Note: the PDK is modified. The flow below ran on IHP SG13G2 with a modified .lib file, in which the cells' delays, pin capacitances and power were randomly rescaled. The results are therefore not those of the original IHP SG13G2. The other PDK files (.lef, .gds, wire RC) are unchanged.

===== src/rtl/esm_pkg.sv =====
`default_nettype none
// ----------------------------------------------------------------------------
// esm_pkg : shared sizing and slot-state encoding for the ESM issue scheduler
// Rev 1.0
// ----------------------------------------------------------------------------
package esm_pkg;

  localparam int BS_DEFAULT   = 16;
  localparam int IDXW_DEFAULT = $clog2(BS_DEFAULT);

  typedef enum logic [1:0] {
    SLOT_FREE   = 2'b00,
    SLOT_WAIT   = 2'b01,
    SLOT_ISSUED = 2'b10
  } slot_state_e;

endpackage
`default_nettype wire


===== src/rtl/esm_rr_picker.sv =====
`default_nettype none
// ----------------------------------------------------------------------------
// esm_rr_picker : rotating priority encoder, first request at or after base_i
// Rev 1.0
// ----------------------------------------------------------------------------
module esm_rr_picker #(
  parameter int N = 16,
  parameter int W = $clog2(N)
) (
  input  logic [N-1:0] req_i,
  input  logic [W-1:0] base_i,
  output logic         valid_o,
  output logic [W-1:0] index_o
);

  logic [W-1:0] cand;

  // Scan from the farthest offset down so the nearest hit wins; N is a power
  // of two, so the W-bit addition wraps naturally.
  always_comb begin
    valid_o = 1'b0;
    index_o = '0;
    cand    = '0;
    for (int k = N - 1; k >= 0; k--) begin
      cand = base_i + W'(k);
      if (req_i[cand]) begin
        valid_o = 1'b1;
        index_o = cand;
      end
    end
  end

endmodule
`default_nettype wire


===== src/rtl/esm_issue_scheduler.sv =====
`default_nettype none
// ----------------------------------------------------------------------------
// esm_issue_scheduler : slot allocation, dependency tracking, round-robin issue
// Rev 1.0
// ----------------------------------------------------------------------------
module esm_issue_scheduler
  import esm_pkg::*;
#(
  parameter  int BS   = BS_DEFAULT,
  localparam int IDXW = $clog2(BS)
) (
  input  logic            clk,
  input  logic            rst,
  input  logic            alloc_valid,
  output logic            alloc_ready,
  output logic [IDXW-1:0] alloc_index,
  input  logic [BS-1:0]   alloc_dep,
  output logic            issue_valid,
  input  logic            issue_ready,
  output logic [IDXW-1:0] issue_index,
  input  logic            complete_valid,
  input  logic [IDXW-1:0] complete_index,
  input  logic            flush,
  output logic [IDXW:0]   occupancy
);

  localparam logic [BS-1:0] c_one = {{(BS-1){1'b0}}, 1'b1};

  slot_state_e     state_q [BS];
  slot_state_e     state_d [BS];
  logic [BS-1:0]   dep_q   [BS];
  logic [BS-1:0]   dep_d   [BS];
  logic [IDXW-1:0] rr_q, rr_d;

  logic [BS-1:0] w_free, w_ready;
  logic [BS-1:0] w_cv_col, w_comp_col;
  logic          w_comp_ok, w_alloc_fire, w_issue_fire;

  always_comb begin
    w_free      = '0;
    w_ready     = '0;
    alloc_index = '0;
    occupancy   = '0;
    for (int i = BS - 1; i >= 0; i--) begin
      w_free[i]  = (state_q[i] == SLOT_FREE);
      w_ready[i] = (state_q[i] == SLOT_WAIT) && (dep_q[i] == '0);
      if (w_free[i]) alloc_index = IDXW'(i);
    end
    for (int i = 0; i < BS; i++) begin
      occupancy = occupancy + {{IDXW{1'b0}}, ~w_free[i]};
    end
  end

  assign alloc_ready = |w_free;

  esm_rr_picker #(
    .N (BS),
    .W (IDXW)
  ) u_picker (
    .req_i   (w_ready),
    .base_i  (rr_q),
    .valid_o (issue_valid),
    .index_o (issue_index)
  );

  assign w_alloc_fire = alloc_valid & alloc_ready;
  assign w_issue_fire = issue_valid & issue_ready;
  assign w_comp_ok    = complete_valid && (state_q[complete_index] == SLOT_ISSUED);
  // A new row never keeps a bit for a producer finishing this very cycle.
  assign w_cv_col     = complete_valid ? (c_one << complete_index) : '0;
  assign w_comp_col   = w_comp_ok ? (c_one << complete_index) : '0;

  always_comb begin
    state_d = state_q;
    dep_d   = dep_q;
    rr_d    = rr_q;
    if (flush) begin
      for (int i = 0; i < BS; i++) begin
        state_d[i] = SLOT_FREE;
        dep_d[i]   = '0;
      end
      rr_d = '0;
    end else begin
      for (int i = 0; i < BS; i++) begin
        dep_d[i] = dep_q[i] & ~w_comp_col;
      end
      if (w_comp_ok) state_d[complete_index] = SLOT_FREE;
      if (w_issue_fire) begin
        state_d[issue_index] = SLOT_ISSUED;
        rr_d                 = issue_index + 1'b1;
      end
      if (w_alloc_fire) begin
        state_d[alloc_index] = SLOT_WAIT;
        dep_d[alloc_index]   = alloc_dep & ~w_free & ~(c_one << alloc_index) & ~w_cv_col;
      end
    end
  end

  always_ff @(posedge clk or posedge rst) begin
    if (rst) begin
      for (int i = 0; i < BS; i++) begin
        state_q[i] <= SLOT_FREE;
        dep_q[i]   <= '0;
      end
      rr_q <= '0;
    end else begin
      state_q <= state_d;
      dep_q   <= dep_d;
      rr_q    <= rr_d;
    end
  end

endmodule
`default_nettype wire


===== config.mk =====
export PLATFORM = ihp-sg13g2
export DESIGN_NAME = esm_issue_scheduler
export DESIGN_NICKNAME = d
export VERILOG_FILES = /design/src/rtl/esm_pkg.sv /design/src/rtl/esm_rr_picker.sv /design/src/rtl/esm_issue_scheduler.sv
export SDC_FILE = /design/constraint.sdc
export NUM_CORES = 1
export LEC_CHECK = 0
export BUFFER_PORTS_ARGS = -buffer_cell sg13g2_buf_2
export CORE_AREA = 20 20 334 337
export DETAILED_ROUTE_END_ITERATION = 8
export DIE_AREA = 0 0 354 357
export GPL_TIMING_DRIVEN = 1
export LIB_FILES = /design/modified/sg13g2_stdcell_typ_1p20V_25C.lib
export PLACE_DENSITY = 0.5
export SYNTH_ARGS = -nofsm -noshare
export SYNTH_HDL_FRONTEND = slang
export SYNTH_SLANG_ARGS = --single-unit

===== constraint.sdc =====
create_clock -name clk -period 17 [get_ports clk]
set_input_delay 2.55 -clock clk [delete_from_list [all_inputs] [get_ports clk]]
set_output_delay 2.55 -clock clk [all_outputs]
set_load 0.005 [all_outputs]

===== ihp-sg13g2_excerpts/config.mk =====
# From ihp-sg13g2/config.mk (excerpt)
# A value set with ?= is a default, which the design's own settings replace.
export DONT_USE_CELLS += \
sg13g2_lgcp_1 \
sg13g2_sighold \
sg13g2_slgcp_1 \
sg13g2_dfrbp_2
export MIN_ROUTING_LAYER    ?= Metal2
export MAX_ROUTING_LAYER    ?= Metal5

===== ihp-sg13g2_excerpts/tech.lef =====
# From ihp-sg13g2/lef/sg13g2_tech.lef (excerpt)
LAYER Metal2
  TYPE ROUTING ;
  DIRECTION VERTICAL ;
  PITCH 0.48 ;
  WIDTH 0.20 ;
END Metal2
LAYER Metal3
  TYPE ROUTING ;
  DIRECTION HORIZONTAL ;
  PITCH 0.42 ;
  WIDTH 0.20 ;
END Metal3
LAYER Metal4
  TYPE ROUTING ;
  DIRECTION VERTICAL ;
  PITCH 0.48 ;
  WIDTH 0.20 ;
END Metal4
LAYER Metal5
  TYPE ROUTING ;
  DIRECTION HORIZONTAL ;
  PITCH 0.42 ;
  WIDTH 0.20 ;
END Metal5
# From ihp-sg13g2/lef/sg13g2_stdcell.lef (excerpt)
SITE CoreSite
  CLASS CORE ;
  SIZE 0.48 BY 3.78 ;
END CoreSite

===== ihp-sg13g2_excerpts/setRC.tcl =====
# From ihp-sg13g2/setRC.tcl (excerpt)
# Resistance in kohm and capacitance in pF, per um of wire. Final timing uses extracted values instead.
set_layer_rc -layer Metal2 -resistance 2.53519E-03 -capacitance 1.69121E-04
set_layer_rc -layer Metal3 -resistance 1.54329E-03 -capacitance 1.82832E-04
set_layer_rc -layer Metal4 -resistance 6.31424E-04 -capacitance 1.66454E-04
set_layer_rc -layer Metal5 -resistance 6.84051E-04 -capacitance 8.57431E-05
set_wire_rc -signal -resistance 2.07259E-03 -capacitance 1.73072E-04
set_wire_rc -clock -resistance 2.48603E-03 -capacitance 1.44812E-04

===== ihp-sg13g2_excerpts/modified/cells.lib =====
/* modified .lib: these are not the original PDK's values */
/* An excerpt, not the whole library; the values are the modified ones that the flow read. It holds,
   for a selection of cell families, the type with the most instances after synthesis of the first
   run. It also covers part of the worst setup path after layout of the first run. Delay tables are
   given for some arcs of that path, cut to the rows and columns near its slews and loads. Of an
   arc's conditions, only those that set its delay on the path are kept. The other tables are
   samples, cut to their first index points. Other cells, attributes and tables are omitted. */
/* /design/modified/sg13g2_stdcell_typ_1p20V_25C.lib (modified) */
library (sg13g2_stdcell_typ_1p20V_25C) {
  delay_model : table_lookup;
  capacitive_load_unit (1,pf);
  leakage_power_unit : "1pW";
  time_unit : "1ns";
  voltage_unit : "1V";
  input_threshold_pct_fall : 50;
  input_threshold_pct_rise : 50;
  nom_voltage : 1.2;
  output_threshold_pct_fall : 50;
  output_threshold_pct_rise : 50;
  slew_lower_threshold_pct_fall : 20;
  slew_lower_threshold_pct_rise : 20;
  slew_upper_threshold_pct_fall : 80;
  slew_upper_threshold_pct_rise : 80;
  power_lut_template (POWER_7x7ds1) {
    variable_1 : input_transition_time;
    variable_2 : total_output_net_capacitance;
  }
  lu_table_template (TIMING_DELAY_7x7ds1) {
    variable_1 : input_net_transition;
    variable_2 : total_output_net_capacitance;
  }
  power_lut_template (passive_POWER_7x1ds1) {
    variable_1 : input_transition_time;
  }
  cell (sg13g2_a21oi_1) {
    area : 9.072;
    cell_leakage_power : 103.029;
    pin (Y) {
      direction : "output";
      function : "!((A1*A2)+B1)";
      max_capacitance : 0.3;
      timing () {
        related_pin : "B1";
        timing_sense : negative_unate;
        timing_type : combinational;
        when : "(A1 * !A2)";
        cell_rise (TIMING_DELAY_7x7ds1) {
          index_1 ("0.0186, 0.0966, 0.174");
          index_2 ("0.001, 0.0234");
          values ( \
            "0.0539872, 0.217016", \
            "0.0871985, 0.260005", \
            "0.107437, 0.301002" \
          );
        }
      }
      internal_power () {
        related_pin : "B1";
        rise_power (POWER_7x7ds1) {
          index_1 ("0.0186, 0.0966, 0.174");
          index_2 ("0.001, 0.0234");
          values ( \
            "0.00178587, 0.00214219", \
            "0.00173854, 0.00194401", \
            "0.00186117, 0.00188305" \
          );
        }
      }
    }
    pin (A1) {
      direction : "input";
      capacitance : 0.00331531;
    }
    pin (A2) {
      direction : "input";
      capacitance : 0.00335444;
    }
    pin (B1) {
      direction : "input";
      capacitance : 0.00316612;
    }
  }
  cell (sg13g2_and2_1) {
    area : 9.072;
    cell_leakage_power : 162.38;
    pin (X) {
      direction : "output";
      function : "(A*B)";
      max_capacitance : 0.3;
      timing () {
        related_pin : "A";
        timing_sense : positive_unate;
        timing_type : combinational;
        cell_rise (TIMING_DELAY_7x7ds1) {
          index_1 ("0.0186, 0.0966, 0.174");
          index_2 ("0.001, 0.0234, 0.039");
          values ( \
            "0.0676235, 0.137784, 0.182361", \
            "0.100457, 0.17161, 0.216109", \
            "0.122003, 0.193999, 0.238729" \
          );
        }
      }
    }
    pin (A) {
      direction : "input";
      capacitance : 0.00231373;
    }
    pin (B) {
      direction : "input";
      capacitance : 0.00230787;
    }
  }
  cell (sg13g2_buf_1) {
    area : 7.2576;
    cell_leakage_power : 145.618;
    pin (X) {
      direction : "output";
      function : "A";
      max_capacitance : 0.3;
    }
    pin (A) {
      direction : "input";
      capacitance : 0.00219549;
    }
  }
  cell (sg13g2_buf_2) {
    area : 9.072;
    pin (X) {
      direction : "output";
      function : "A";
      max_capacitance : 0.6;
      timing () {
        related_pin : "A";
        timing_sense : positive_unate;
        timing_type : combinational;
        cell_fall (TIMING_DELAY_7x7ds1) {
          index_1 ("0.0966, 0.174, 0.3294");
          index_2 ("0.001, 0.0468, 0.078");
          values ( \
            "0.0992753, 0.163352, 0.199279", \
            "0.123606, 0.189625, 0.225709", \
            "0.157931, 0.228803, 0.264828" \
          );
        }
      }
    }
    pin (A) {
      direction : "input";
      capacitance : 0.00254068;
    }
  }
  cell (sg13g2_dfrbpq_1) {
    area : 48.9888;
    cell_leakage_power : 464.57;
    pin (Q) {
      direction : "output";
      function : "IQ";
      max_capacitance : 0.3;
      timing () {
        related_pin : "CLK";
        timing_sense : non_unate;
        timing_type : rising_edge;
        cell_fall (TIMING_DELAY_7x7ds1) {
          index_1 ("0.0186, 0.0966");
          index_2 ("0.001, 0.0234");
          values ( \
            "0.197485, 0.267671", \
            "0.245624, 0.315972" \
          );
        }
      }
    }
    pin (CLK) {
      direction : "input";
      capacitance : 0.00282507;
      internal_power () {
        rise_power (passive_POWER_7x1ds1) {
          index_1 ("0.0186, 0.0966, 0.174");
          values ( \
            "0.0102735, 0.00991427, 0.00993882" \
          );
        }
      }
    }
    pin (D) {
      direction : "input";
      capacitance : 0.00144801;
    }
    pin (RESET_B) {
      direction : "input";
      capacitance : 0.00518839;
    }
    ff (IQ,IQN) {
      clear : "RESET_B'";
      clocked_on : "CLK";
      next_state : "D";
    }
  }
  cell (sg13g2_inv_1) {
    area : 5.4432;
    cell_leakage_power : 86.9444;
    pin (Y) {
      direction : "output";
      function : "!(A)";
      max_capacitance : 0.3;
      timing () {
        related_pin : "A";
        timing_sense : negative_unate;
        timing_type : combinational;
        cell_rise (TIMING_DELAY_7x7ds1) {
          index_1 ("0.0186, 0.0966, 0.174");
          index_2 ("0.001, 0.0234");
          values ( \
            "0.0199478, 0.08235", \
            "0.0386384, 0.123558", \
            "0.0479755, 0.156199" \
          );
        }
      }
    }
    pin (A) {
      direction : "input";
      capacitance : 0.00321154;
    }
  }
  cell (sg13g2_mux2_1) {
    area : 18.144;
    pin (X) {
      direction : "output";
      function : "(!S*A0)+(S*A1)";
      max_capacitance : 0.3;
      timing () {
        related_pin : "A0";
        timing_sense : positive_unate;
        timing_type : combinational;
        cell_rise (TIMING_DELAY_7x7ds1) {
          index_1 ("0.0966, 0.174");
          index_2 ("0.001, 0.0234");
          values ( \
            "0.112718, 0.182556", \
            "0.136505, 0.207222" \
          );
        }
      }
    }
    pin (A0) {
      direction : "input";
      capacitance : 0.00214102;
    }
    pin (A1) {
      direction : "input";
      capacitance : 0.00222115;
    }
    pin (S) {
      direction : "input";
      capacitance : 0.00388874;
    }
  }
  cell (sg13g2_mux4_1) {
    area : 38.1024;
    cell_leakage_power : 562.62;
    pin (X) {
      direction : "output";
      function : "(A0*(!S0*!S1))+(A1*(S0*!S1))+(A2*(!S0*S1))+(A3*(S0*S1))";
      max_capacitance : 0.3;
    }
    pin (A0) {
      direction : "input";
      capacitance : 0.00214245;
    }
    pin (A1) {
      direction : "input";
      capacitance : 0.002125;
    }
    pin (A2) {
      direction : "input";
      capacitance : 0.00214141;
    }
    pin (A3) {
      direction : "input";
      capacitance : 0.00218896;
    }
    pin (S0) {
      direction : "input";
      capacitance : 0.00635156;
    }
    pin (S1) {
      direction : "input";
      capacitance : 0.0038639;
    }
  }
  cell (sg13g2_nand3_1) {
    area : 9.072;
    cell_leakage_power : 109.853;
    pin (Y) {
      direction : "output";
      function : "!(A*B*C)";
      max_capacitance : 0.3;
      internal_power () {
        related_pin : "C";
        rise_power (POWER_7x7ds1) {
          index_1 ("0.0186, 0.0966, 0.174");
          index_2 ("0.001, 0.0234");
          values ( \
            "0.00253792, 0.00255079", \
            "0.00230882, 0.00243565", \
            "0.00237344, 0.00237478" \
          );
        }
      }
    }
    pin (A) {
      direction : "input";
      capacitance : 0.00259179;
    }
    pin (B) {
      direction : "input";
      capacitance : 0.00270854;
    }
    pin (C) {
      direction : "input";
      capacitance : 0.00268125;
    }
  }
  cell (sg13g2_nand3b_1) {
    area : 12.7008;
    pin (Y) {
      direction : "output";
      function : "!(!A_N*B*C)";
      max_capacitance : 0.3;
      timing () {
        related_pin : "C";
        timing_sense : negative_unate;
        timing_type : combinational;
        cell_fall (TIMING_DELAY_7x7ds1) {
          index_1 ("0.6408, 1.263");
          index_2 ("0.001, 0.0234");
          values ( \
            "0.215346, 0.513985", \
            "0.267883, 0.673908" \
          );
        }
      }
    }
    pin (A_N) {
      direction : "input";
      capacitance : 0.0020003;
    }
    pin (B) {
      direction : "input";
      capacitance : 0.00267578;
    }
    pin (C) {
      direction : "input";
      capacitance : 0.00269086;
    }
  }
  cell (sg13g2_nor2_1) {
    area : 7.2576;
    cell_leakage_power : 101.167;
    pin (Y) {
      direction : "output";
      function : "!(A+B)";
      max_capacitance : 0.3;
      timing () {
        related_pin : "B";
        timing_sense : negative_unate;
        timing_type : combinational;
        cell_rise (TIMING_DELAY_7x7ds1) {
          index_1 ("0.0966, 0.174, 0.3294, 0.6408");
          index_2 ("0.0234, 0.039");
          values ( \
            "0.288527, 0.416601", \
            "0.335758, 0.465659", \
            "0.41871, 0.562042", \
            "0.543376, 0.720531" \
          );
        }
      }
    }
    pin (A) {
      direction : "input";
      capacitance : 0.00282783;
    }
    pin (B) {
      direction : "input";
      capacitance : 0.00271473;
    }
  }
  cell (sg13g2_o21ai_1) {
    area : 9.072;
    cell_leakage_power : 111.443;
    pin (Y) {
      direction : "output";
      function : "!((A1+A2)*B1)";
      max_capacitance : 0.3;
      timing () {
        related_pin : "A1";
        timing_sense : negative_unate;
        timing_type : combinational;
        cell_fall (TIMING_DELAY_7x7ds1) {
          index_1 ("0.0966, 0.174, 0.3294");
          index_2 ("0.001, 0.0234, 0.039");
          values ( \
            "0.0827298, 0.199507, 0.273161", \
            "0.101571, 0.233117, 0.30968", \
            "0.125961, 0.28764, 0.372845" \
          );
        }
      }
    }
    pin (A1) {
      direction : "input";
      capacitance : 0.00296696;
    }
    pin (A2) {
      direction : "input";
      capacitance : 0.00293973;
    }
    pin (B1) {
      direction : "input";
      capacitance : 0.00282447;
    }
  }
  cell (sg13g2_or3_1) {
    area : 12.7008;
    pin (X) {
      direction : "output";
      function : "(A+B+C)";
      max_capacitance : 0.3;
      timing () {
        related_pin : "B";
        timing_sense : positive_unate;
        timing_type : combinational;
        cell_rise (TIMING_DELAY_7x7ds1) {
          index_1 ("0.0966, 0.174");
          index_2 ("0.001, 0.0234, 0.039");
          values ( \
            "0.147234, 0.245544, 0.309113", \
            "0.184728, 0.284907, 0.348414" \
          );
        }
      }
    }
    pin (A) {
      direction : "input";
      capacitance : 0.00262017;
    }
    pin (B) {
      direction : "input";
      capacitance : 0.00255291;
    }
    pin (C) {
      direction : "input";
      capacitance : 0.00242711;
    }
  }
  cell (sg13g2_or4_1) {
    area : 14.5152;
    cell_leakage_power : 189.887;
    pin (X) {
      direction : "output";
      function : "(A+B+C+D)";
      max_capacitance : 0.3;
    }
    pin (A) {
      direction : "input";
      capacitance : 0.00261373;
    }
    pin (B) {
      direction : "input";
      capacitance : 0.00252212;
    }
    pin (C) {
      direction : "input";
      capacitance : 0.00248903;
    }
    pin (D) {
      direction : "input";
      capacitance : 0.00240611;
    }
  }
  cell (sg13g2_xnor2_1) {
    area : 14.5152;
    cell_leakage_power : 227.877;
    pin (Y) {
      direction : "output";
      function : "!(A^B)";
      max_capacitance : 0.3;
      timing () {
        related_pin : "A";
        timing_sense : non_unate;
        timing_type : combinational;
        cell_rise (TIMING_DELAY_7x7ds1) {
          index_1 ("0.0186, 0.0966");
          index_2 ("0.001, 0.0234, 0.039");
          values ( \
            "0.0647314, 0.221834, 0.328853", \
            "0.097506, 0.260114, 0.367566" \
          );
        }
      }
    }
    pin (A) {
      direction : "input";
      capacitance : 0.00483474;
    }
    pin (B) {
      direction : "input";
      capacitance : 0.00437595;
    }
  }
}

Results with the modified .lib:
# ---- Use of the excerpt's cells after synthesis of the first run
# lib_cell n total_area_um2
set synth_cell_usage {}
lappend synth_cell_usage {nand3_1 369 3347.6}
lappend synth_cell_usage {a21oi_1 325 2948.4}
lappend synth_cell_usage {buf_1 293 2126.5}
lappend synth_cell_usage {dfrbpq_1 292 14304.7}
lappend synth_cell_usage {nor2_1 123 892.7}
lappend synth_cell_usage {o21ai_1 98 889.1}
lappend synth_cell_usage {and2_1 53 480.8}
lappend synth_cell_usage {mux4_1 51 1943.2}
lappend synth_cell_usage {or4_1 41 595.1}
lappend synth_cell_usage {xnor2_1 35 508.0}
lappend synth_cell_usage {buf_2 33 299.4}
lappend synth_cell_usage {mux2_1 24 435.5}
lappend synth_cell_usage {inv_1 19 103.4}
lappend synth_cell_usage {or3_1 11 139.7}
lappend synth_cell_usage {nand3b_1 6 76.2}
lappend synth_cell_usage {{other types (29)} 748 7927.4}
lappend synth_cell_usage {total 2521 37017.7}

# ---- Slew, load and delay along the final worst setup path of the first run
# Loads are pin plus wire capacitance. Wire resistance can move a delay away from a plain table lookup.
dict set report layout_launch {
  path_kind {register -> output}
  launch_clock_arrival_ns 0.2813
}
# lib_cell pins edges wire_delay_in_ns in_slew_ns fanout load_pF cell_delay_ns out_arrival_ns
set layout_path_arcs {}
lappend layout_path_arcs {dfrbpq_1 CLK->Q rise->fall 0.0000 0.0267 3 0.0124 0.2380 0.5193}
lappend layout_path_arcs {nor4_1 A->Y fall->rise 0.0001 0.0591 1 0.0258 0.6029 1.1223}
lappend layout_path_arcs {nand3b_1 C->Y rise->fall 0.0008 0.6693 3 0.0150 0.4074 1.5306}
lappend layout_path_arcs {nor2_1 B->Y fall->rise 0.0002 0.2915 6 0.0287 0.4460 1.9768}
lappend layout_path_arcs {buf_1 A->X rise->rise 0.0002 0.3968 5 0.0271 0.2269 2.2039}
lappend layout_path_arcs {mux2_1 A0->X rise->rise 0.0010 0.1211 1 0.0049 0.1324 2.3373}
lappend layout_path_arcs {o21ai_1 A2->Y rise->fall 0.0000 0.0422 1 0.0034 0.0641 2.4014}
lappend layout_path_arcs {nor3_1 C->Y fall->rise 0.0000 0.0916 2 0.0146 0.2878 2.6893}
lappend layout_path_arcs {or2_1 B->X rise->rise 0.0002 0.3217 5 0.0245 0.3055 2.9949}
lappend layout_path_arcs {or3_1 B->X rise->rise 0.0002 0.1562 1 0.0049 0.1936 3.1888}
lappend layout_path_arcs {o21ai_1 B1->Y rise->fall 0.0001 0.0604 1 0.0042 0.0639 3.2528}
lappend layout_path_arcs {a21oi_1 B1->Y fall->rise 0.0000 0.0792 1 0.0043 0.1051 3.3579}
lappend layout_path_arcs {a221oi_1 A2->Y rise->fall 0.0000 0.0916 1 0.0057 0.1316 3.4896}
lappend layout_path_arcs {nor4_1 A->Y fall->rise 0.0001 0.1029 1 0.0036 0.2475 3.7371}
lappend layout_path_arcs {o21ai_1 A1->Y rise->fall 0.0000 0.1919 1 0.0081 0.1473 3.8845}
lappend layout_path_arcs {buf_2 A->X fall->fall 0.0001 0.1170 1 0.0079 0.1153 3.9999}
dict set report layout_path_end {
  arrival_time_ns 4.0000
  t_required_ns 14.4500
  path_slack_ns 10.4500
}

Results with the modified .lib:
==> results.toml, run 1 <==
[worst_setup_path]
crit_arrival_ps = 4000
crit_type = "register to output port"
critical_path.slowest_cell = "nor4_1"
critPathCaptureType = "output port"
crit_path_start_kind = "register"
cp_common_cell = "o21ai_1"
crit_chain = "nor4_1, nand3b_1, nor2_1, buf_1, mux2_1, o21ai_1, nor3_1, or2_1, or3_1, o21ai_1, a21oi_1, a221oi_1, nor4_1, o21ai_1, buf_2"
critPathMaxStageDelay_ps = 600
cp.required_ps = 14450
crit_path_max_fanout = 6

[synth]
synth_seq_cells = 292
synthFlopType = "dfrbpq_1"
synth_top_area_share = 0.386
yosysTopAreaCell = "dfrbpq_1"
synth_nets = 2547
ys_top_cells_by_area = "dfrbpq_1 39%, nand3_1 9.0%, a21oi_1 8.0%"
avgSynthCellArea_sq_um = 14.7
ys_seq_area_frac = 0.386
synthCells = 2521
yosysMostFrequentCell = "nand3_1"
syn_area_sq_um = 37000
ys_top_cells_by_count = "369 x nand3_1, 325 x a21oi_1, 293 x buf_1"
ys_types = 44
yosys_warnings = 1

[die]
nWellTaps = 0
start_util = 0.376
die_x_microns = 354
rows = 83
pin_count = 41
dieHeight_microns = 357
fp.dieArea_sq_um = 126000
core_area_sq_um = 98300

[clock_tree]
cts_hold_buf = 0
clock-root-buffer = "buf_16"
cts_buffer_depth = 3
cts.repair.resized = 0
cts_tree = "done"
htree_levels = 3
clk_latency_ps = 290
cts_setup_buffers = 0
clkSlewWorstSetupHoldPaths_ps = 30
cts_buffers = 46
cts_sinks = 292

[global_routing]
grt_use_total = 0.115
grt_max_degree = 9
antenna_found_initial = 0
grt_pass1_vias = 19400
overflow = 0
grt_pass1_wl_mm = 163

[timing]
rsz0062_at_grt = "false"
min_period_ps = 6550
relSlewSlack = 0.504
fmax_mhz = 153
period_share = 0.385
finalMaxSlewViolations = 0
setup_viol = 0
setup_tns_ps = 0
tightest_slew_ps = 1240
drv_fanout = 0
hold_violations = 0
skew_ps = 12.5

[routing]
drt_first_pass_iters = 5
finalWirelength_mm = 114
vias = 20100
wl_metal3_mm = 52.5
wl_metal2_mm = 53.7
ant_nets = 0
via_per_inst = 7.97
wl_metal4_mm = 7.61
topRoutingLayerUsed = "Metal5"
drt_iter0_drc = 1587
wl_per_cell_microns = 45.2
drc = 0

[power_and_ir_drop]
p_per_area_nw_per_um2 = 57.2
p_leak_nw = 3850
peakVddDrop_mv = 1.70

[status]
status = "complete, no violations"

[placed_design]
place_hpwl_mm = 88.6
io_buffer_count = 40
dpl_cell_area_sq_um = 35900
place_congestion = 0.556

[finish]
syn_to_final_growth_pct = 3.11
fill_cells = 6342
fin_area_sq_um = 38200
nNetsFinal = 2548
antennaDiodeCount = 0
drive_above_1_share = 0.0511

[flow_run]
drv_cap = 0

[min_path]
hold_path.class = "register to register"
==> report_power, final <==
part	internal [mW]	switching, mW	total, mW
clock network	0.252	0.225	0.481
logic	0.273	0.531	0.805
registers	0.887	0.0120	0.900
total	1.41	0.768	2.18
==> cell usage in the layout, fill, tap and decap left out, types with 63 or more instances in the layout <==
master,instances
nand3_1,369
a21oi_1,325
dfrbpq_1,292
buf_1,284
nand2_1,244
nor2_1,123
o21ai_1,98
nand2b_1,69
nor3_1,69
nor4_1,63
==> cell type report <==
cell class                 instances  area [sq um]  share of cell area
clock buffer                      49          2220              0.0582
multi-input combinational       1837         19100               0.500
inverter                          21           122             0.00318
sequential                       292         14300               0.375
clock inverter                     1          10.9            0.000285
timing repair buffer             324          2420              0.0635
==> worst max-delay path: cells and delay by family, from the launching register on <==
kind	cells	cell delay, ps
DFF	1	240
buffers and inverters	2	350
and+or+nand+nor	7	2500
muxes	1	130
AOI/OAI and AO/OA	5	510
==> layer usage <==
metal   vias to the layer above  global-route usage
Metal4                       38             0.00885
Metal5                        -                   0
Metal3                      939               0.188
Metal1                     9185                   -
Metal2                     9942               0.273
==> metrics by stage <==
step / cells / util / hold WS [ps] / setup slack [ps] / power [mW]
floorplan: 2521 / - / 318 / 9090 / 1.49
global placement: 2474 / 0.365 / 334 / 10980 / 1.69
detailed placement: 2474 / 0.365 / 334 / 10900 / 1.69
CTS: 2524 / 0.388 / 342 / 10540 / 2.17
global route: 2524 / 0.388 / 358 / 10080 / 2.27
finish: 2524 / 0.388 / 344 / 10450 / 2.18
==> state kept, by name, indices dropped and copies added (netlist names) <==
| signal | flops |
|---|---|
| state_q | 32 |
| dep_q | 256 |
| rr_q | 4 |
==> cell families after synthesis <==
family	after synthesis	synth area share
muxes	79	0.0664
and+or+nand+nor	1196	0.296
AOI/OAI and AO/OA	522	0.138
DFF	292	0.386
xor gates and xnor gates	40	0.0157
buffers and inverters	392	0.0980
==> path summary, 6_finish.rpt <==
path | from | to | slack (ps) | depth (start not counted)
max in group asynchronous | rst | state_q[3] | 12750 | 8
min reg2reg | dep_q[105] | dep_q[105] | 340 | 1
max | dep_q[239] | issue_index[1] | 10450 | 15
min in group asynchronous | rst | dep_q[104] | 2690 | 2
min | dep_q[105] | dep_q[105] | 340 | 1
max reg2reg | rr_q[2] | state_q[25] | 11770 | 14
(Power assumes the default switching activity.)
==> run 2: changes to the inputs <==
--- a/config.mk
+++ b/config.mk
@@ -5,13 +5,14 @@
 export SDC_FILE = /design/constraint.sdc
 export NUM_CORES = 1
 export LEC_CHECK = 0
+export ABC_AREA = 1
 export BUFFER_PORTS_ARGS = -buffer_cell sg13g2_buf_2
-export CORE_AREA = 20 20 334 337
+export CORE_AREA = 20 20 314 317
 export DETAILED_ROUTE_END_ITERATION = 8
-export DIE_AREA = 0 0 354 357
+export DIE_AREA = 0 0 334 337
 export GPL_TIMING_DRIVEN = 1
 export LIB_FILES = /design/modified/sg13g2_stdcell_typ_1p20V_25C.lib
-export PLACE_DENSITY = 0.5
+export PLACE_DENSITY = 0.53
 export SYNTH_ARGS = -nofsm -noshare
 export SYNTH_HDL_FRONTEND = slang
 export SYNTH_SLANG_ARGS = --single-unit
==> constraint.sdc (replaced) <==
create_clock -name clk -period 5.65 [get_ports clk]
set_input_delay 0.8475 -clock clk [delete_from_list [all_inputs] [get_ports clk]]
set_output_delay 0.8475 -clock clk [all_outputs]
set_load 0.005 [all_outputs]
Results with the modified .lib:
==> run 2 against run 1 <==
  * Area after synthesis is 12% lower
  * Sequential share of layout area is 3.0 points higher
  * Wire length is 17% lower
  * Sequential cell count stayed put
  * Die area is 11% lower
  * Largest cell class unchanged
  * Largest power group unchanged
==> results.toml, run 2 <==
[power_and_ir_drop]
combPwrFrac = 0.350
p_int_mw = 4.22
power_switching_mw = 2.40
p_per_area_nw_per_um2 = 187
p_total_mw = 6.62
peakVddDrop_mv = 5.71
sw_frac_of_total = 0.363
seq_power_share = 0.434
p_leak_nw = 3220
pwr-share-clk = 0.216

[die]
die_x_microns = 334
rows = 77
dieHeight_microns = 337
pin_count = 41
core_area_sq_um = 85500
nWellTaps = 0
start_util = 0.381
fp.dieArea_sq_um = 113000

[flow_run]
drv_cap = 0

[timing]
skew_ps = 10.3
period_share = 0.920
hold_violations = 0
rsz0062_at_grt = "false"
finalMaxSlewViolations = 0
setup_tns_ps = 0
fmax_mhz = 192
relSlewSlack = 0.524
min_period_ps = 5200
setup_viol = 0
tightest_slew_ps = 1190
drv_fanout = 0

[routing]
wl_metal3_mm = 45.0
wl_metal4_mm = 4.12
ant_nets = 0
wl_metal2_mm = 44.6
topRoutingLayerUsed = "Metal5"
vias = 17900
drt_first_pass_iters = 5
drt_iter0_drc = 1269
drc = 0
wl_per_cell_microns = 35.9
finalWirelength_mm = 94.3
via_per_inst = 6.81

[synth]
avgSynthCellArea_sq_um = 13.1
ys_top_cells_by_count = "377 x a21oi_1, 357 x nor2_1, 350 x nand2_1"
synth_seq_cells = 292
yosysMostFrequentCell = "a21oi_1"
ys_types = 32
yosysTopAreaCell = "dfrbpq_1"
synth_nets = 2514
synth_top_area_share = 0.439
synthCells = 2488
ys_top_cells_by_area = "dfrbpq_1 44%, a21oi_1 10%, o21ai_1 9.7%"
ys_seq_area_frac = 0.439
synthFlopType = "dfrbpq_1"
yosys_warnings = 1
syn_area_sq_um = 32600

[worst_setup_path]
critPathCaptureType = "output port"
crit_path_max_fanout = 5
cp.required_ps = 4800
crit_path_start_kind = "register"
worst-r2r-cell-count = 23
r2r_slack_ps = 1090
r2r_start = "rr_q[0]"
crit_arrival_ps = 4350
reg2reg_to = "state_q[31]"
crit_type = "register to output port"

[clock_tree]
cts_setup_buffers = 0
clk_latency_ps = 280
clock-root-buffer = "buf_16"
cts_sinks = 292
cts_buffer_depth = 3
cts_buffers = 46
htree_levels = 3
clkSlewWorstSetupHoldPaths_ps = 30
cts_tree = "done"

[min_path]
hold_end = "dep_q[150]"
min_from = "dep_q[150]"
min_path_cells = 2
hold_path.class = "register to register"

[status]
status = "complete, no violations"

[global_routing]
antenna_found_initial = 0
grt_pass1_vias = 17700
grt_max_degree = 9
grt_use_total = 0.108
grt_pass1_wl_mm = 137
overflow = 0

[finish]
drive_above_1_share = 0.0667
antennaDiodeCount = 0
largest_reg_flops = 256
fin_util = 0.413
top_register = "dep_q"
fill_cells = 5491
nNetsFinal = 2649
layout_common_cells = "377 x a21oi_1, 356 x nor2_1, 350 x nand2_1, 347 x o21ai_1, 292 x dfrbpq_1"
reg_top3 = "dep_q: 256 flops, state_q: 32 flops, rr_q: 4 flops"
syn_to_final_growth_pct = 8.32
final_common_cell = "a21oi_1"

[placed_design]
io_buffer_count = 40
place_hpwl_mm = 74.6
place_congestion = 0.529
## run 2: cell types whose count changed after synthesis, moves of 54 or more
cell	delta
nor2_1	+234
inv_1	+170
buf_1	-128
nand3_1	-260
nand2_1	+106
o21ai_1	+249
nor4_1	-54
## run 2: routing by layer
| metal | vias up | track usage |
|---|---|---|
| Metal1 | 8682 | - |
| Metal2 | 8539 | 0.248 |
| Metal3 | 616 | 0.186 |
| Metal4 | 33 | 0.00122 |
| Metal5 | - | 0.00163 |
## run 2: timing repair
item / in CTS / in global routing
gates resized for setup: 0 / 1
endpoints found under the setup margin: 0 / 2
hold buffers: 0 / 0
## run 2: power by group through the flow
stage               Sequential [mW]  Combinational, mW  Clock [mW]
floorplan                      2.87               1.55           0
global placement               2.90               2.28           0
detailed placement             2.90               2.27           0
CTS                            2.88               2.28        1.42
global route                   2.89               2.56        1.50
finish                         2.88               2.32        1.43
## run 2: final cells by class
cell class	count	area [sq um]	share of cell area
Clock buffer	49	2220	0.0629
Timing Repair Buffer	292	2190	0.0621
Multi-Input combinational cell	1788	15400	0.437
Sequential cell	292	14300	0.405
Inverter	203	1140	0.0323
Clock inverter	1	10.9	0.000308
## run 2: logic make-up after synthesis
family / synth area share
AND/OR/NAND/NOR: 0.245
AO/OA/AOI/OAI: 0.215
multiplexers: 0.000557
XOR/XNOR: 0.0134
flip-flops: 0.439
buffers and inverters: 0.0877
## run 2: worst max-delay path by stage
stage | from | endpoint | slack [ps]
2_1_floorplan | state_q[2] | occupancy[3] | 1870
3_3_place_gp | state_q[2] | occupancy[3] | 920
3_5_place_dp | state_q[18] | occupancy[3] | 830
4_1_cts | state_q[3] | occupancy[3] | 470
5_1_grt | state_q[2] | occupancy[3] | 3
6_report | state_q[3] | occupancy[3] | 450
## run 2: worst max-delay path, cell delays in order, from the launching register on
cell and delay (ps):
dfrbpq_1 270, nor2_1 340, o21ai_1 170, nand2_2 80
a21oi_2 80, o21ai_1 190, nand2_2 110, nand2_2 90
inv_2 40, o21ai_1 160, nor2_2 160, nand2_2 80
o21ai_1 110, xnor2_1 210, xnor2_1 210, xor2_1 220
xnor2_1 180, xor2_1 220, xnor2_1 190, xnor2_1 280
nand2_2 170, o21ai_1 210, nand2_2 120, a21oi_2 80
buf_2 100
## run 2: stage by stage
| stage | hold slack [ps] | setup slack (ps) | instance area [sq um] | cells |
|---|---|---|---|---|
| after floorplan | 331 | 1870 | 32600 | 2488 |
| after global placement | 350 | 924 | 33100 | 2575 |
| after global routing | 383 | 2.50 | 35300 | 2625 |
| after CTS | 362 | 466 | 35300 | 2625 |
| after detailed placement | 353 | 832 | 33100 | 2575 |
| final | 367 | 452 | 35300 | 2625 |
==> run 3: changes to the inputs <==
--- a/config.mk
+++ b/config.mk
@@ -13,6 +13,7 @@
 export GPL_TIMING_DRIVEN = 1
 export LIB_FILES = /design/modified/sg13g2_stdcell_typ_1p20V_25C.lib
 export PLACE_DENSITY = 0.53
+export RECOVER_POWER = 50
 export SYNTH_ARGS = -nofsm -noshare
 export SYNTH_HDL_FRONTEND = slang
 export SYNTH_SLANG_ARGS = --single-unit
Results with the modified .lib:
==> run 3 against run 2 <==
  * Die area unchanged
  * Wire length about the same
  * Critical path depth unchanged
  * Global-route usage unchanged
  * Sequential cell count is the same
  * Sequential share of layout area about the same
  * Fmax grew 0.17%
  * Critical path type unchanged
  * Largest cell class unchanged
  * Highest routed layer unchanged
==> results.toml, run 3 (synthesis gave the netlist of run 2 again) <==
[die]
dieHeight_microns = 337
nWellTaps = 0
start_util = 0.381
die_x_microns = 334
fp.dieArea_sq_um = 113000
rows = 77
pin_count = 41
core_area_sq_um = 85500

[finish]
reg_top3 = "dep_q: 256 flops, state_q: 32 flops, rr_q: 4 flops"
drive_above_1_share = 0.0659
fill_cells = 5492
antennaDiodeCount = 0
layout_common_cells = "377 x a21oi_1, 356 x nor2_1, 350 x nand2_1, 347 x o21ai_1, 292 x dfrbpq_1"
final_cells = 2625
final_common_cell = "a21oi_1"
fin_util = 0.413
largest_reg_flops = 256
nNetsFinal = 2649
top_register = "dep_q"
fin_area_sq_um = 35300
syn_to_final_growth_pct = 8.30

[routing]
finalWirelength_mm = 94.3
via_per_inst = 6.81
wl_per_cell_microns = 35.9
drt_iter0_drc = 1269
ant_nets = 0
vias = 17900
drc = 0
drt_first_pass_iters = 5

[worst_setup_path]
crit_type = "register to output port"
worst-path-buf-inv = 2
critPathCaptureType = "output port"
crit_path_start = "state_q[3]"
r2r_slack_ps = 1100
critPathMaxStageDelay_ps = 330
critical_path.slowest_cell = "nor2_1"
cp.required_ps = 4800
crit_arrival_ps = 4340
cp_common_cell = "nand2_2"
worst-r2r-cell-count = 23
crit_path_start_kind = "register"
crit_path_max_fanout = 5
crit_chain = "nor2_1, o21ai_1, nand2_2, a21oi_2, o21ai_1, nand2_2, nand2_2, inv_2, o21ai_1, nor2_2, nand2_2, o21ai_1, xnor2_1, xnor2_1, xor2_1, xnor2_1, xor2_1, xnor2_1, xnor2_1, nand2_2, o21ai_1, nand2_2, a21oi_2, buf_2"
crit_cells = 24
reg2reg_to = "state_q[31]"
worstSetupEndpoint = "occupancy[3]"
cpLargestDelayFamily = "XOR/XNOR gates"
r2r_start = "rr_q[0]"

[clock_tree]
cts_buffer_depth = 3
clkSlewWorstSetupHoldPaths_ps = 30
cts_buffers = 46
cts_sinks = 292
cts_tree = "done"
clock-root-buffer = "buf_16"
cts_setup_buffers = 0
htree_levels = 3
clk_latency_ps = 280

[timing]
tightest_slew_ps = 1190
finalMaxSlewViolations = 0
finalWorstSetupSlack_ps = 461
relSlewSlack = 0.526
holdWs_ps = 367
rsz0062_at_grt = "false"
setup_tns_ps = 0
min_period_ps = 5190
skew_ps = 10.1
hold_violations = 0
fmax_mhz = 193
setup_viol = 0
drv_fanout = 0
period_share = 0.918

[global_routing]
grt_pass1_vias = 17700
antenna_found_initial = 0
grt_use_total = 0.108
grt_max_degree = 9
overflow = 0
grt_pass1_wl_mm = 137

[power_and_ir_drop]
p_int_mw = 4.22
pwr-share-clk = 0.215
sw_frac_of_total = 0.362
combPwrFrac = 0.350
p_total_mw = 6.62
peakVddDrop_mv = 5.71
p_per_area_nw_per_um2 = 187
p_leak_nw = 3220
power_switching_mw = 2.40
seq_power_share = 0.435

[min_path]
min_from = "dep_q[150]"
hold_path.class = "register to register"

[status]
status = "complete, no violations"

[placed_design]
io_buffer_count = 40
place_congestion = 0.529
pre_cts_ws_ps = 832
dpl_cell_area_sq_um = 33100
placed_cells = 2575
place_hpwl_mm = 74.6

[flow_run]
drv_cap = 0
## run 3: area by class of cell
cell class,count,area (sq um),area share
clock buffer,49,2220,0.0630
timing repair buffer,292,2190,0.0621
sequential,292,14300,0.405
inverter,203,1140,0.0322
clock inverter,1,10.9,0.000308
multi-input combinational,1788,15400,0.437
## run 3: tightest hold or removal path, stage by stage, from the launching register on
cell      delay [ps]
dfrbpq_1         210
inv_1             40
nor4_1            60
## run 3: worst min-delay path by stage
stage	endpoint	slack (ps)	cells past startpoint
after floorplan	dep_q[120]	330	2
after global placement	dep_q[135]	350	2
after detailed placement	dep_q[120]	350	2
after CTS	dep_q[120]	360	2
after global routing	dep_q[120]	380	2
final	dep_q[150]	370	2
## run 3: power by group through the flow
stage          registers [mW]  clock network [mW]  logic [mW]
4_1_cts                  2.88                1.42        2.28
3_5_place_dp             2.90                   0        2.27
6_report                 2.88                1.43        2.32
3_3_place_gp             2.90                   0        2.28
2_1_floorplan            2.87                   0        1.55
5_1_grt                  2.89                1.50        2.56
## run 3: routing by layer
metal	routed length, microns	up-vias	GRT usage
Metal3	45000	625	0.186
Metal2	44600	8542	0.248
Metal1	-	8683	-
Metal4	4090	33	0.00122
Metal5	593	-	0.00163
## run 3: timing repair
action / in CTS / in global routing
endpoints found under the setup margin: 0 / 2
resized for setup: 0 / 1
hold buffers: 0 / 0
